<file path="src/rtl/tick_gen_bank_pkg.sv">
// Shared constants and types for the tick generator bank.
// Holds the clock-domain divisor constants used by the clock design and the
// per-channel operating mode used inside each channel.
package tick_gen_bank_pkg;

    // System clock and the standard divisors derived from it
    localparam int CLK_HZ   = 50_000_000;
    localparam int DIV_1HZ  = 50_000_000;
    localparam int DIV_1KHZ = 50_000;
    localparam int DIV_SCAN = 16_384;

    // Default bank shape: ch0 = 1 Hz, ch1 = 1 kHz, ch2 = display scan
    localparam int DEF_NUM_CH = 3;
    localparam int DEF_CNT_W  = 32;
    localparam int DEF_CH_W   = 3;
    localparam logic [DEF_NUM_CH*DEF_CNT_W-1:0] DEF_DIV_INIT =
        {32'(DIV_SCAN), 32'(DIV_1KHZ), 32'(DIV_1HZ)};

    // Channel operating mode, decoded each cycle from divisor and run enable
    typedef enum logic [1:0] {
        CH_OFF  = 2'd0,   // active divisor is 0: channel parked at phase 0
        CH_HOLD = 2'd1,   // global run low: counter and square wave frozen
        CH_RUN  = 2'd2    // counting toward terminal count
    } ch_mode_e;

endpackage

</file>
<file path="src/rtl/tick_channel.sv">
// One divider channel: phase counter, active/shadow divisor and outputs.
// A new divisor waits in the shadow register and is swapped in only at the
// terminal-count edge (or at once when the channel is off or frozen), so the
// tick spacing never shows a partial period.
module tick_channel
    import tick_gen_bank_pkg::*;
#(
    parameter int               CNT_W   = DEF_CNT_W,
    parameter logic [CNT_W-1:0] DIV_RST = '0
) (
    input  logic             clk,
    input  logic             rst,
    input  logic             en,
    input  logic             sync_clr,
    input  logic             wr,
    input  logic [CNT_W-1:0] wr_div,
    output logic             tick,
    output logic             sq,
    output logic             pending
);

    logic [CNT_W-1:0] cnt;
    logic [CNT_W-1:0] act_div;
    logic [CNT_W-1:0] shadow;
    ch_mode_e         mode;
    logic             term;
    logic             apply;

    // Decode the channel mode from the active divisor and run enable
    always_comb begin
        mode = CH_RUN;
        if (act_div == '0) begin
            mode = CH_OFF;
        end else if (!en) begin
            mode = CH_HOLD;
        end
    end

    assign term  = (mode == CH_RUN) && (cnt == act_div - CNT_W'(1));
    // Swap in a waiting divisor at terminal count, or straight away when the
    // channel has no running phase to protect
    assign apply = pending && (term || (mode != CH_RUN));

    // Divisor bookkeeping: active divisor, shadow and pending flag.
    // A write cannot land while pending is set (the port stalls it), so a
    // write and an apply never coincide; a write on a terminal edge therefore
    // waits for the following terminal count.
    always_ff @(posedge clk) begin
        if (rst) begin
            act_div <= DIV_RST;
            shadow  <= '0;
            pending <= 1'b0;
        end else if (sync_clr) begin
            pending <= 1'b0;
            if (wr) begin
                act_div <= wr_div;
            end else if (pending) begin
                act_div <= shadow;
            end
        end else if (apply) begin
            act_div <= shadow;
            pending <= 1'b0;
        end else if (wr) begin
            shadow  <= wr_div;
            pending <= 1'b1;
        end
    end

    // Phase counter, tick pulse and square wave
    always_ff @(posedge clk) begin
        if (rst || sync_clr) begin
            cnt  <= '0;
            tick <= 1'b0;
            sq   <= 1'b0;
        end else begin
            case (mode)
                CH_OFF: begin
                    cnt  <= '0;
                    tick <= 1'b0;
                    sq   <= 1'b0;
                end
                CH_HOLD: begin
                    tick <= 1'b0;
                    if (apply) begin
                        cnt <= '0;
                    end
                end
                CH_RUN: begin
                    if (term) begin
                        cnt  <= '0;
                        tick <= 1'b1;
                        sq   <= ~sq;
                    end else begin
                        cnt  <= cnt + CNT_W'(1);
                        tick <= 1'b0;
                    end
                end
                default: begin
                    cnt  <= '0;
                    tick <= 1'b0;
                    sq   <= 1'b0;
                end
            endcase
        end
    end

endmodule

</file>
<file path="src/rtl/tick_gen_bank.sv">
// Multi-channel tick / clock-enable generator.
// Each channel divides clk by its own run-time divisor and produces a one-cycle
// tick plus a 50% square wave. The top level decodes the single divisor write
// port, steers it to one channel and flags writes to nonexistent channels.
//
// Write port handshake: a write transfers on a clk edge where cfg_valid and
// cfg_ready are both 1. cfg_ready is low while the addressed channel still holds
// an unapplied divisor, and during reset; it is high for out-of-range channels,
// which are accepted and answered with a one-cycle cfg_err instead of a state
// change. cfg_ready does not depend on cfg_valid.
module tick_gen_bank
    import tick_gen_bank_pkg::*;
#(
    parameter int                        NUM_CH   = DEF_NUM_CH,
    parameter int                        CNT_W    = DEF_CNT_W,
    parameter int                        CH_W     = DEF_CH_W,
    parameter logic [NUM_CH*CNT_W-1:0]   DIV_INIT = DEF_DIV_INIT
) (
    input  logic              clk,
    input  logic              rst,
    input  logic              en,
    input  logic              sync_clr,
    input  logic              cfg_valid,
    output logic              cfg_ready,
    input  logic [CH_W-1:0]   cfg_ch,
    input  logic [CNT_W-1:0]  cfg_div,
    output logic              cfg_err,
    output logic [NUM_CH-1:0] tick,
    output logic [NUM_CH-1:0] sq,
    output logic [NUM_CH-1:0] pending
);

    localparam logic [CH_W:0] NUM_CH_L = (CH_W+1)'(NUM_CH);

    logic              ch_in_range;
    logic              pend_sel;
    logic              cfg_acc;
    logic [NUM_CH-1:0] ch_wr;

    assign ch_in_range = ({1'b0, cfg_ch} < NUM_CH_L);

    // Pending flag of the addressed channel; 0 when the channel does not exist
    always_comb begin
        pend_sel = 1'b0;
        for (int i = 0; i < NUM_CH; i++) begin
            if (cfg_ch == CH_W'(i)) begin
                pend_sel = pending[i];
            end
        end
    end

    assign cfg_ready = ~rst & ~pend_sel;
    assign cfg_acc   = cfg_valid & cfg_ready;

    // Steer an accepted write to exactly one existing channel
    always_comb begin
        ch_wr = '0;
        for (int i = 0; i < NUM_CH; i++) begin
            ch_wr[i] = cfg_acc && (cfg_ch == CH_W'(i));
        end
    end

    // One-cycle error pulse for an accepted write to a nonexistent channel
    always_ff @(posedge clk) begin
        if (rst) begin
            cfg_err <= 1'b0;
        end else begin
            cfg_err <= cfg_acc & ~ch_in_range;
        end
    end

    for (genvar g = 0; g < NUM_CH; g++) begin : g_ch
        tick_channel #(
            .CNT_W   (CNT_W),
            .DIV_RST (DIV_INIT[g*CNT_W +: CNT_W])
        ) u_ch (
            .clk      (clk),
            .rst      (rst),
            .en       (en),
            .sync_clr (sync_clr),
            .wr       (ch_wr[g]),
            .wr_div   (cfg_div),
            .tick     (tick[g]),
            .sq       (sq[g]),
            .pending  (pending[g])
        );
    end

endmodule

</file>
<file path="config.mk">
export PLATFORM = asap7
export DESIGN_NAME = tick_gen_bank
export DESIGN_NICKNAME = d
export VERILOG_FILES = /design/src/rtl/tick_gen_bank_pkg.sv /design/src/rtl/tick_channel.sv /design/src/rtl/tick_gen_bank.sv
export SDC_FILE = /design/constraint.sdc
export NUM_CORES = 1
export LEC_CHECK = 0
export BUFFER_PORTS_ARGS = -buffer_cell BUFx4_ASAP7_75t_R
export CAP_MARGIN = 5
export CORE_UTILIZATION = 55
export CORNER = WC
export DETAILED_ROUTE_END_ITERATION = 12
export PLACE_DENSITY = 0.74
export SLEW_MARGIN = 20
export SYNTH_ARGS = -nofsm -noshare
export SYNTH_HDL_FRONTEND = slang
export SYNTH_SLANG_ARGS = --single-unit
export TNS_END_PERCENT = 20
</file>
<file path="constraint.sdc">
# times in ps, capacitances in fF
create_clock -name clk -period 1555 [get_ports clk]
set_input_delay 311 -clock clk [delete_from_list [all_inputs] [get_ports clk]]
set_output_delay 311 -clock clk [all_outputs]
set_load 2 [all_outputs]
</file>
== Word-level counts from Yosys, hierarchy flattened ==
Cells that the tools add are included.
Storage, ports and cells
  register bits: 298
  bits of input ports: 40
  output and inout port bits: 11
  logic and storage cells: 140
Operators by class
  $add $sub $neg: 6
  order comparisons: 1
  equal/unequal tests: 23
  multiplexer cells: 37
  bitwise logic cells: 19
  reduce and logical (&&, ||, !) cells: 35
Operator list (count)
  $mux W32: 18
  $pmux W32 S2: 3
  $add A32 B1 Y32 const B: 3
  $eq A32 B32 Y1: 3
  $logic_not A32 Y1: 3
  $sub A32 B1 Y32 const B: 3
  $not A1 Y1: 16
  $ne A2 B1 Y1 const B: 6
  $reduce_and A2 Y1: 6
  $logic_and A1 B1 Y1: 9
  $mux W1: 9
  $ne A3 B1 Y1 const B: 3
  $reduce_and A3 Y1: 3
  $reduce_or A3 Y1: 3
  $mux W2: 4
  $eq A2 B1 Y1 const B: 3
  $eq A2 B2 Y1 const B: 3
  $ne A2 B2 Y1 const B: 3
  $pmux W1 S2: 3
  $reduce_bool A2 Y1: 3
  $reduce_or A2 Y1: 3
  $logic_or A1 B1 Y1: 4
  $and A1 B1 Y1: 3
  $eq A3 B1 Y1 const B: 1
  other kinds (3): 3

== Depth between registers and ports, before layout ==
Gate-level depths: netlist of the first run.
  depth after elaboration: 10
  depth in mapped cells: 14
  gate-level depth less buffers: 9

== By module ==
From an unflattened synthesis of the first run, not the netlist that was laid out.
Second synthesis, totals
  cells, all modules: 2364
  area total of the unflattened synthesis: 314.695 µm²
Modules (own cells, without submodules)
  tick_channel at g_ch[1].u_ch: instances 1, cells each 816, area each 109.131 µm², seq. area each 28.868 µm²
  tick_channel at g_ch[0].u_ch: instances 1, cells each 775, area each 105.122 µm², seq. area each 28.868 µm²
  tick_channel at g_ch[2].u_ch: instances 1, cells each 750, area each 98.255 µm², seq. area each 28.868 µm²
  tick_gen_bank: instances 1, cells each 23, area each 2.187 µm², seq. area each 0.292 µm²

== Worst setup path after synthesis of the first run ==
No wires, ideal clock.
  path type: input port to flip-flop
  start: input port en
  end: register g_ch[1].u_ch.cnt[31]
  library setup time: 27.5 ps
  arrival: 806.4 ps
  data required time: 1527.5 ps
  path slack: 721.1 ps
  stages on the path: 9
  buffers on the path: 2
  cell sequence: BUFx2 -> AOI211x1 -> OR4x1 -> BUFx6f -> OR4x1 -> OR3x1 -> OR5x1 -> XOR2x2 -> AND2x4
Between the ends
  longest elaborated chain between the ends: 7
  elaborated cells between the ends (all ways): 11
  classes of those cells: 4 x eq/ne; 4 x mux; 3 x reduce/logical
Ends and longest elaborated chain
  start, declared: RTL line tick_gen_bank.sv:21  | input logic en,
  $mux W2 (*): RTL line tick_channel.sv:34  | end else if (!en) begin
  $mux W2 (*): RTL line tick_channel.sv:32  | if (act_div == '0) begin
  $eq A2 B2 Y1: RTL line tick_channel.sv:39, tick_channel.sv:76
  $logic_and A1 B1 Y1: RTL line tick_channel.sv:39  | assign term = (mode == CH_RUN) && (cnt == act_div - CNT_W'(1));
  $logic_or A1 B1 Y1: RTL line tick_channel.sv:42  | assign apply = pending && (term || (mode != CH_RUN));
  $logic_and A1 B1 Y1: RTL line tick_channel.sv:42
  $ne A2 B1 Y1 (no source line)
  end signal, assigned: RTL line tick_channel.sv:94  | cnt <= cnt + CNT_W'(1);
  end, declared: RTL line tick_channel.sv:22  | logic [CNT_W-1:0] cnt;
Mark *: on every way between the ends. The rest lies on a longest branch, timed or not.
A chain may end at the register's enable or synchronous reset.

== Worst setup path after layout of the first run ==
  start: register g_ch[2].u_ch.act_div[1]
  end: register g_ch[2].u_ch.act_div[4]
Between the ends
  longest elaborated chain between the ends: 8
  elaborated cells between the ends (all ways): 11
  classes of those cells: 1 x add/sub; 3 x eq/ne; 1 x mux; 6 x reduce/logical
Ends and longest elaborated chain
  start, declared: RTL line tick_channel.sv:23  | logic [CNT_W-1:0] act_div;
  start signal, assigned: RTL line tick_channel.sv:56  | act_div <= wr_div;
  start signal, assigned: RTL line tick_channel.sv:58  | act_div <= shadow;
  start signal, assigned: RTL line tick_channel.sv:61  | act_div <= shadow;
  branches (longest 4 deep; another with $sub A32 B1 Y32)
  $logic_or A1 B1 Y1 (*): RTL line tick_channel.sv:42
  $logic_and A1 B1 Y1 (*): RTL line tick_channel.sv:42
  $reduce_bool A2 Y1 (no source line) (*)
  $reduce_and A2 Y1 (no source line) (*)
Mark *: on every way between the ends.

==> impl_results.md, run 1 <==
- Pint: 0.261 mW
- Largest family of logic cells by synthesized area: simple AND/OR/NAND/NOR gates
- DRT M2 WL: roughly 2200 µm
- Vias in the first global route: 16.6k
- Ys Warns: 1
- Critical path data required time: between 1500 and 2000 ps
- Worst Hold Launch: g_ch[0].u_ch.cnt[5]$_SDFFE_PP0P_
- # port buffers: 50
- Switch share: between 20% and 30%
- RSZ-0062 raised after global routing: no
- I/O pin total: between 50 and 60
- Final Critical Period: around 1000 ps
- Power share of the sequential group: approximately 54%
- Sw power: approximately 0.076 mW
- Total setup buffers inserted after CTS: 0
- Post-synthesis compound-gate area fraction: 17.4%
- Mean routed wirelength per cell: ~2.6 µm
- Grt ovf: 0
- Post-synthesis xor/xnor area fraction: a little under an eighth
- Critical Path AT: ~1100 ps
- Crit-path max FO: 24
- Mapped Avg Cell Area: 0.126 µm²
- Max-slew violation count: 0
- Setup TNS Final: 0 ps
- Adder-Cell Fraction of Synth Area: 0%
- Total Routing Usage GR: 11.3%
- R2R depth: 12
- CTS tree: built
- CP most frequent cell: AND4x1
- Netlist Area Pre-Place: roughly 270 µm²
- Detail Route Antenna Nets: 0
- Tcrit/Tclk final: approximately two thirds
- Gpl congestion: 0.596
- Root Driver: BUFx8
- Clock Sinks: 298
- Slew headroom: a little over a quarter
- Yosys cell types: 40
- Pre-CTS WS: slightly above 400 ps
- Final non-filler cell total: around 2.2k
- RR Startpoint: g_ch[2].u_ch.act_div[1]$_SDFFE_PP0P_
- Most used DFF post-synth: DFFHQNx1
- WL M4: just under 500 µm
- Number of detailed-route iterations in the first pass: 4
- Pwr/cell area: approximately 1200 nW/µm²
- Slowest cell on crit path: AND4x1
- LEAKAGE: between 4000 and 5000 nW
- Clock Skew: ~14 ps
- Initial core utilization: 55.5%
- Fillers: 2467
- Share of post-route cells with drive strength above 1: between 30% and 40%
- Estimated wirelength of the detail-placed design: ~4000 µm
- DRC errors left: 0
- Synth top area cells: DFFHQNx1 (32%), OA211x2 (7.6%), XNOR2x2 (6.3%), NAND2x1 (5.4%), BUFx2 (5.3%)
- H-Tree Depth: 1
- 1st-iter DRT viols: 479
- Synth top area share: between 30% and 40%
- Clk buf depth: 3
- Register area share after synthesis: 31.8%
- CP Launch Type: flip-flop
- Worst hold stages: 2
- Total CTS buffers: 19
- Syn_nets: 2208
- Gate Count Post-Synth: about 2.2k
- P&R area growth vs syn: 1.05%
- First-pass GRT wire length: 8770 µm
- Status: finished clean
- M3 wire len: 2820 µm
- Antenna fix cells: 0
- Hold_buf cts: 0
- Sequential cell area: approximately 87 µm²
- Final setup viols: 0
- RR Endpoint: g_ch[2].u_ch.act_div[4]$_SDFFE_PP0P_
- Multi-input logic area: ~160 µm²
- Drt total wl: roughly 5700 µm
- Simple-Gate Fraction of Synth Area: around 31%
- Die Span Y: between 20 and 25 µm
- Clock group share of total power: around two fifths
- Most frequent cells in the layout: DFFHQNx1 (298), OA211x2 (179), NAND2x1 (168)
- Worst-Margin Slew: 233 ps
- Final WS setup: between 500 and 600 ps
- Post-cts gate resize count: 0
- CP max stage delay: around 150 ps
- Full die area: about 600 µm²
- Net count, final: 2079
- Comb pwr share: under 10%
- DR vias: 19.0k
- Core Region: slightly below 500 µm²
- R2R Setup Slk: around 520 ps
- Peak Freq: roughly 0.96 GHz
- Commonest non-fill, non-tap cell in the layout: DFFHQNx1
- Horiz. Die Dim: approximately 24 µm
- Pin count of the biggest net entering global routing: between 60 and 70
- Yosys top cell by area: DFFHQNx1
- Clock insertion delay at the later pin of the skew report: around 130 ps
- CP cell instances: AND4x1 > AND4x1 > AND5x1 > XNOR2x2 > AND4x1 > AND5x1 > OA31x2 > BUFx2 > BUFx10 > BUFx10 > OA211x2 > OA21x2
- Max Cap Viol: 0
- Clock transition at the registers of the reported paths: approximately 23 ps
- CP Class: flip-flop to flip-flop
- Peak supply drop: slightly below 800 µV
- Final Hold Viols: 0
- Hold Slack: 109 ps
- Row count: between 80 and 90
- Dpl cells: 2176
- Synth async-reset ratio: 0%
- Hold Crit Class: flip-flop to flip-flop
- Vias per Instance: roughly 8.6
- CP endpoint kind: flip-flop
- Final core occ: around 56%
- Worst Hold Endpoint: g_ch[0].u_ch.cnt[6]$_SDFFE_PP0P_
- #FFs+latches synth: approximately 300
## worst max path at each step
stage	from	slack (ps)	endpoint	cells past startpoint
CTS	g_ch[2].u_ch.act_div[1]$_SDFFE_PP0P_	509	g_ch[2].u_ch.act_div[10]$_SDFFE_PP0P_	10
global route	g_ch[2].u_ch.act_div[1]$_SDFFE_PP0P_	486	g_ch[2].u_ch.act_div[7]$_SDFFE_PP0P_	12
global placement	rst	421	g_ch[1].u_ch.act_div[14]$_SDFFE_PP1P_	10
detailed placement	rst	413	g_ch[1].u_ch.act_div[15]$_SDFFE_PP1P_	10
floorplan	en	721	g_ch[1].u_ch.cnt[31]$_SDFFE_PP0P_	9
finish	g_ch[2].u_ch.act_div[1]$_SDFFE_PP0P_	518	g_ch[2].u_ch.act_div[4]$_SDFFE_PP0P_	12
## state kept, by name, summed over array words and instances, names as in the netlist
signal and cells:
g_ch.u_ch.sq 3, g_ch.u_ch.cnt 96, g_ch.u_ch.act_div 96, g_ch.u_ch.pending 3, g_ch.u_ch.shadow 96, cfg_err 1, g_ch.u_ch.tick 3
## through the flow
| step | area (µm²) | power, mW |
|---|---|---|
| 2_1_floorplan | 273 | 0.204 |
| 3_3_place_gp | 268 | 0.208 |
| 3_5_place_dp | 268 | 0.209 |
| 4_1_cts | 275 | 0.343 |
| 5_1_grt | 276 | 0.349 |
| 6_report | 276 | 0.341 |
## cell families after synthesis
logic type / count (synthesis)
xor gates and xnor gates: 195
DFF: 298
AOI/OAI and AO/OA: 418
and+or+nand+nor: 894
buffers and inverters: 363
## layout make-up
cell class              instances  share of cell area (%)
multi-input cells            1507                    59.2
flip-flops and latches        298                    31.5
repair buffers                 72                    2.68
clock buffers                  25                    2.47
inverters                     141                    2.25
well taps                     164                    1.73
clock inverters                 7                   0.238
## synthesized netlist by cell type (3+ instances only)
master and count:
OR5x1 24, OAI21x1 39, NOR3x1 9, XNOR2x2 107, INVx1 141, OR2x2 28, BUFx6f 5, DFFHQNx1 298
AND2x2 75, AND4x2 4, BUFx2 200, OR3x1 157, OA211x2 179, AO31x2 6, AND5x1 40, AOI21x1 19
NAND3x1 19, AND4x1 81, AND3x1 125, OR4x1 24, OA31x2 3, AOI211x1 7, NAND2x1 168, AND5x2 3
BUFx3 16, NOR2x1 135, XOR2x2 88, OA21x2 88, AO21x1 65
## worst max-delay path: cells and delay by family (launching register included)
family | cells | cell delay (ps)
buf+inv | 3 | 180
xor+xnor | 1 | 41
flops | 1 | 121
simple gates | 5 | 479
compound gates | 3 | 177
## routing by layer
layer | track usage (%) | share of wire (%)
M5 | 1.95 | 2.8
M4 | 1.51 | 8.5
M7 | 0 | 0
M6 | 0 | 0
M3 | 23.2 | 49
M2 | 28.2 | 39
## power groups by stage
stage	sequential (mW)	combinational, mW	clock (mW)
floorplan	0.188	0.0157	0
global placement	0.188	0.0200	0
detailed placement	0.188	0.0201	0
CTS	0.183	0.0202	0.140
global route	0.182	0.0211	0.145
finish	0.182	0.0203	0.138
Power figures use the tool's default switching activity.
==> run 2, diff against run 1 <==
Settings changed: PLACE_DENSITY 0.74 to 0.77.
Clock period 1555 ps to 930 ps, I/O delays scaled along.
==> run 2 against run 1 <==
  * Worst setup slack got worse by 440 ps
  * Highest routed layer is now M7
  * Critical endpoint is now g_ch[0].u_ch.act_div[29]$_SDFFE_PP0P_
  * Largest power group unchanged
  * Critical path depth fell by 1
  * Count of clock-buffer cells in the layout rose by 3
  * Sequential share of layout area fell by 0.30 points
  * First-iteration DRC count rose by 11%
  * Non-clock buffer count rose by 13
==> impl_results.md, run 2 (synthesis results as in run 1) <==
- # port buffers: 50
- Slowest cell on crit path: DFFHQNx1
- Post-cts gate resize count: 0
- Grt ovf: 0
- CTS tree: built
- Total setup buffers inserted after CTS: 0
- DRC errors left: 0
- CP max stage delay: 114 ps
- Hold_buf cts: 0
- Clock Skew: approximately 15 ps
- CP Class: flip-flop to flip-flop
- Peak Freq: between 1 and 1.5 GHz
- Max-slew violation count: 0
- Final Critical Period: around 850 ps
- P&R area growth vs syn: 2.01%
- Horiz. Die Dim: 24.3 µm
- First-pass GRT wire length: roughly 8600 µm
- I/O pin total: about 50
- Tcrit/Tclk final: between 90 and 100%
- Number of detailed-route iterations in the first pass: 4
- Clock Sinks: 298
- Estimated wirelength of the detail-placed design: 4060 µm
- Pwr/cell area: 2140 nW/µm²
- Clock transition at the registers of the reported paths: about 29 ps
- Die Span Y: 24.3 µm
- Biggest regs: g_ch.u_ch.act_div x96, g_ch.u_ch.cnt x96, g_ch.u_ch.shadow x96
- Status: finished clean
- Slew headroom: 31.4%
- LEAKAGE: 4170 nW
- Detail Route Antenna Nets: 0
- Fin area: ~280 µm²
- Hold Crit Class: input port to flip-flop
- RSZ-0062 raised after global routing: no
- Final Hold Viols: 0
- Row count: around 80
- Clock insertion delay at the later pin of the skew report: between 100 and 150 ps
- Peak supply drop: roughly 1400 µV
- Max Cap Viol: 0
- CP endpoint kind: flip-flop
- Total CTS buffers: 19
- Final setup viols: 0
- H-Tree Depth: 1
- Drt total wl: 5650 µm
- Core Region: a little under 500 µm²
- Vias in the first global route: roughly 17k
- Setup TNS Final: 0 ps
- Net count, final: 2092
- Pin count of the biggest net entering global routing: 122
- Initial core utilization: a little under three fifths
- Full die area: 590 µm²
- Mean routed wirelength per cell: around 2.5 µm
- Total Routing Usage GR: roughly 11%
- Most frequent cells in the layout: DFFHQNx1 (298), OA211x2 (179), NAND2x1 (168)
- Commonest non-fill, non-tap cell in the layout: DFFHQNx1
- Worst-Margin Slew: about 220 ps
- Fillers: approximately 2.4k
- Critical path data required time: 1034 ps
- Post-DP Area: 269 µm²
- Clk buf depth: 3
- 1st-iter DRT viols: between 500 and 600
- Antenna fix cells: 0
- CP Launch Type: flip-flop
- Share of post-route cells with drive strength above 1: 34.3%
- Gpl congestion: between 0.6 and 0.7
- Root Driver: BUFx8
- Critical Path AT: 956 ps
- DR vias: roughly 19k
- Crit-path max FO: 64
- CP cell instances: AND4x1 > BUFx2 > AND4x1 > XNOR2x2 > OR4x1 > OR5x1 > OR5x1 > AOI21x1 > BUFx6f > OA211x2 > OA21x2
- Vias per Instance: 8.55
run 2: cell count changes in the layout (fill, tap and decap cells not counted), sizes merged:
cell | before | now
BUF | 97 | 113
CKINVDC | 0 | 1
INV | 148 | 146
run 2: power breakdown:
| part | total, mW | leakage [nW] | internal [mW] | switching [mW] |
|---|---|---|---|---|
| logic | 0.0323 | 3210 | 0.0112 | 0.0179 |
| clock network | 0.261 | 187 | 0.149 | 0.112 |
| registers | 0.304 | 764 | 0.302 | 0.00185 |
| total | 0.598 | 4170 | 0.462 | 0.132 |
run 2: critical path: cells and delay by family, from the launching register on:
family | cells | cell delay, ps
DFF | 1 | 114
xor gates and xnor gates | 1 | 60
buffers and inverters | 2 | 145
and+or+nand+nor | 5 | 361
AOI/OAI and AO/OA | 3 | 121
run 2: final cells by class:
cell class / instances / area (µm²) / share of cell area (%)
tap: 164 / 4.78 / 1.72
multi-input combinational: 1507 / 163 / 58.6
timing repair buffer: 85 / 8.54 / 3.07
clock inverter: 6 / 0.816 / 0.293
clock buffer: 28 / 8.12 / 2.91
inverter: 141 / 6.23 / 2.23
sequential: 298 / 86.9 / 31.2
run 2: path summary, 6_finish.rpt:
kind,start,end,slack [ps],cells past startpoint
worst min register to register,g_ch[2].u_ch.cnt[30]$_SDFFE_PP0P_,g_ch[2].u_ch.cnt[30]$_SDFFE_PP0P_,107,2
worst max register to register,g_ch[0].u_ch.act_div[0]$_SDFFE_PP0P_,g_ch[0].u_ch.act_div[29]$_SDFFE_PP0P_,78,11
worst max-delay path,g_ch[0].u_ch.act_div[0]$_SDFFE_PP0P_,g_ch[0].u_ch.act_div[29]$_SDFFE_PP0P_,78,11
worst min-delay path,cfg_valid,cfg_err$_SDFF_PP0_,102,2
run 2: layer usage:
| metal | vias up | GRT usage [%] | wire length (µm) |
|---|---|---|---|
| M6 | 2 | 0 | 3 |
| M2 | 10500 | 26.0 | 2110 |
| M3 | 1138 | 23.7 | 2870 |
| M1 | 7281 | - | - |
| M4 | 144 | 1.75 | 513 |
| M5 | 6 | 2.04 | 149 |
| M7 | - | 0.0857 | 4 |
run 2: metrics by stage:
stage | total power [mW] | worst slack [ps] | utilization, % | hold slack [ps] | cells
floorplan | 0.338 | 166 | - | 101 | 2168
global placement | 0.346 | 109 | 54.7 | 105 | 2194
detailed placement | 0.346 | 96.8 | 54.7 | 107 | 2194
CTS | 0.598 | 92.7 | 56.5 | 98.6 | 2228
global route | 0.609 | 58.9 | 56.6 | 95.5 | 2229
finish | 0.598 | 77.6 | 56.6 | 102 | 2229
==> run 3, diff against run 2 <==
Settings changed: CORE_MARGIN set to 1.5.
==> run 3 against run 2 <==
  * Sequential share of layout area grew 0.17 points
  * Sequential cell count unchanged
  * Cell count is 0.18% lower
  * Clock skew decreased by 1.5 ps
  * Global-route usage is 0.83 points lower
  * Largest power group unchanged
  * Highest routed layer unchanged
  * Utilization is 0.31 points lower
  * Worst hold slack improved by 4.7 ps
==> impl_results.md, run 3 (synthesis results as in run 1) <==
- Clock Sinks: 298
- Vias per Instance: about 8.6
- Grt ovf: 0
- Core Region: roughly 500 µm²
- CP Launch Type: flip-flop
- Final Hold Viols: 0
- Pwr/cell area: between 2000 and 2500 nW/µm²
- Horiz. Die Dim: between 20 and 30 µm
- Slowest cell on crit path: DFFHQNx1
- Drt total wl: approximately 5700 µm
- I/O pin total: just over 50
- Net count, final: ~2.1k
- CTS tree: built
- Power share of the sequential group: ~53%
- Post-cts gate resize count: 0
- Final setup viols: 0
- Clk buf depth: 3
- Estimated wirelength of the detail-placed design: 4100 µm
- CP cell instances: AND4x1 > AND4x1 > XOR2x2 > OR4x1 > OR5x1 > OR5x1 > AOI21x1 > BUFx6f > OA211x2 > OA21x2
- Number of detailed-route iterations in the first pass: 5
- Row count: about 80
- Vias in the first global route: between 15k and 20k
- Mean routed wirelength per cell: 2.55 µm
- # port buffers: 50
- Detail Route Antenna Nets: 0
- Hold Slack: about 110 ps
- Tcrit/Tclk final: between 90% and 100%
- Worst path bufs/invs: 1
- 1st-iter DRT viols: ~700
- Peak supply drop: 1440 µV
- Hold_buf cts: 0
- M3 wire len: ~2900 µm
- Total setup buffers inserted after CTS: 0
- Comb pwr share: 5.5%
- Full die area: 639 µm²
- Clock transition at the registers of the reported paths: between 20 and 25 ps
- Biggest regs: g_ch.u_ch.act_div x96, g_ch.u_ch.cnt x96, g_ch.u_ch.shadow x96
- Pin count of the biggest net entering global routing: about 110
- CP top delay family: simple AND/OR/NAND/NOR gates
- RSZ-0062 raised after global routing: no
- Sw power: 0.127 mW
- Switch share: 22.1%
- Final WS setup: about 76 ps
- DR vias: between 15k and 20k
- Clock insertion delay at the later pin of the skew report: between 100 and 150 ps
- Pint: between 0.4 and 0.5 mW
- DRC errors left: 0
- P&R area growth vs syn: 1.45%
- Commonest non-fill, non-tap cell in the layout: DFFHQNx1
- Setup TNS Final: 0 ps
- Final non-filler cell total: 2225
- CP max stage delay: 122 ps
- Root Driver: BUFx8
- Slew headroom: 21.2%
- Pre-CTS WS: between 90 and 100 ps
- Total CTS buffers: 19
- Clock group share of total power: between 40% and 50%
- Final core occ: between 50% and 60%
- WL M4: just under 500 µm
- Max Cap Viol: 0
- Clock Skew: about 13 ps
- Gpl congestion: 0.608
- Die Span Y: approximately 25 µm
- LEAKAGE: about 4100 nW
- Crit-path max FO: 64
- Worst-Margin Slew: between 200 and 300 ps
- Critical Path AT: between 900 and 1000 ps
- Antenna fix cells: 0
- First-pass GRT wire length: a little under 9000 µm
- Max-slew violation count: 0
- Most frequent cells in the layout: DFFHQNx1 (298), OA211x2 (179), NAND2x1 (168)
- CP Class: flip-flop to flip-flop
- H-Tree Depth: 1
- Initial core utilization: between 50 and 60%
- Dpl cells: 2191
- Peak Freq: between 1 and 1.5 GHz
- Share of post-route cells with drive strength above 1: between 30% and 40%
- Hold Crit Class: flip-flop to flip-flop
- Total Routing Usage GR: 10.3%
- Final Critical Period: approximately 850 ps
- Critical path data required time: just over 1000 ps
- DRT M2 WL: between 2000 and 2500 µm
- CP endpoint kind: flip-flop
- Status: finished clean
## run 3: worst register-to-register path: stages, from the launching register on
cell      delay (ps)
DFFHQNx1         122
AND4x1           108
AND4x1           118
XOR2x2            61
OR4x1             54
OR5x1             74
OR5x1             77
AOI21x1           26
BUFx6f            77
OA211x2           76
OA21x2            32
## run 3: layout make-up
type                    count  area [µm²]
clock buffers              25        7.22
well taps                 164        4.78
repair buffers             83        8.12
multi-input cells        1507         163
clock inverters             7       0.598
inverters                 141        6.23
flip-flops and latches    298        86.9
fillers                  2343         215
## run 3: power groups by stage
stage               clock, mW  sequential [mW]  combinational, mW
global placement            0            0.314             0.0316
detailed placement          0            0.315             0.0317
CTS                     0.241            0.305             0.0318
finish                  0.240            0.305             0.0319
floorplan                   0            0.314             0.0239
global route            0.250            0.304             0.0332
## run 3: layer usage
metal	global-route usage, %	vias to the layer above	share of wire [%]
M6	0	2	0.035
M2	24.1	10500	38
M4	1.53	131	8.6
M1	-	7275	-
M5	2.23	6	2.8
M3	21.8	1125	50
M7	0	-	0.088
## run 3: per-stage QoR
step / cell area, µm² / power [mW]
after floorplan: 273 / 0.338
after global placement: 269 / 0.346
after detailed placement: 269 / 0.346
after CTS: 277 / 0.577
after global routing: 277 / 0.587
final: 277 / 0.576
## run 3: worst paths after layout
path,end,depth (start not counted),from,slack (ps)
setup / recovery,g_ch[0].u_ch.act_div[3]$_SDFFE_PP0P_,10,g_ch[0].u_ch.act_div[8]$_SDFFE_PP0P_,76
setup reg to reg,g_ch[0].u_ch.act_div[3]$_SDFFE_PP0P_,10,g_ch[0].u_ch.act_div[8]$_SDFFE_PP0P_,76
hold / removal,g_ch[2].u_ch.cnt[30]$_SDFFE_PP0P_,2,g_ch[2].u_ch.cnt[30]$_SDFFE_PP0P_,107
hold reg to reg,g_ch[2].u_ch.cnt[30]$_SDFFE_PP0P_,2,g_ch[2].u_ch.cnt[30]$_SDFFE_PP0P_,107
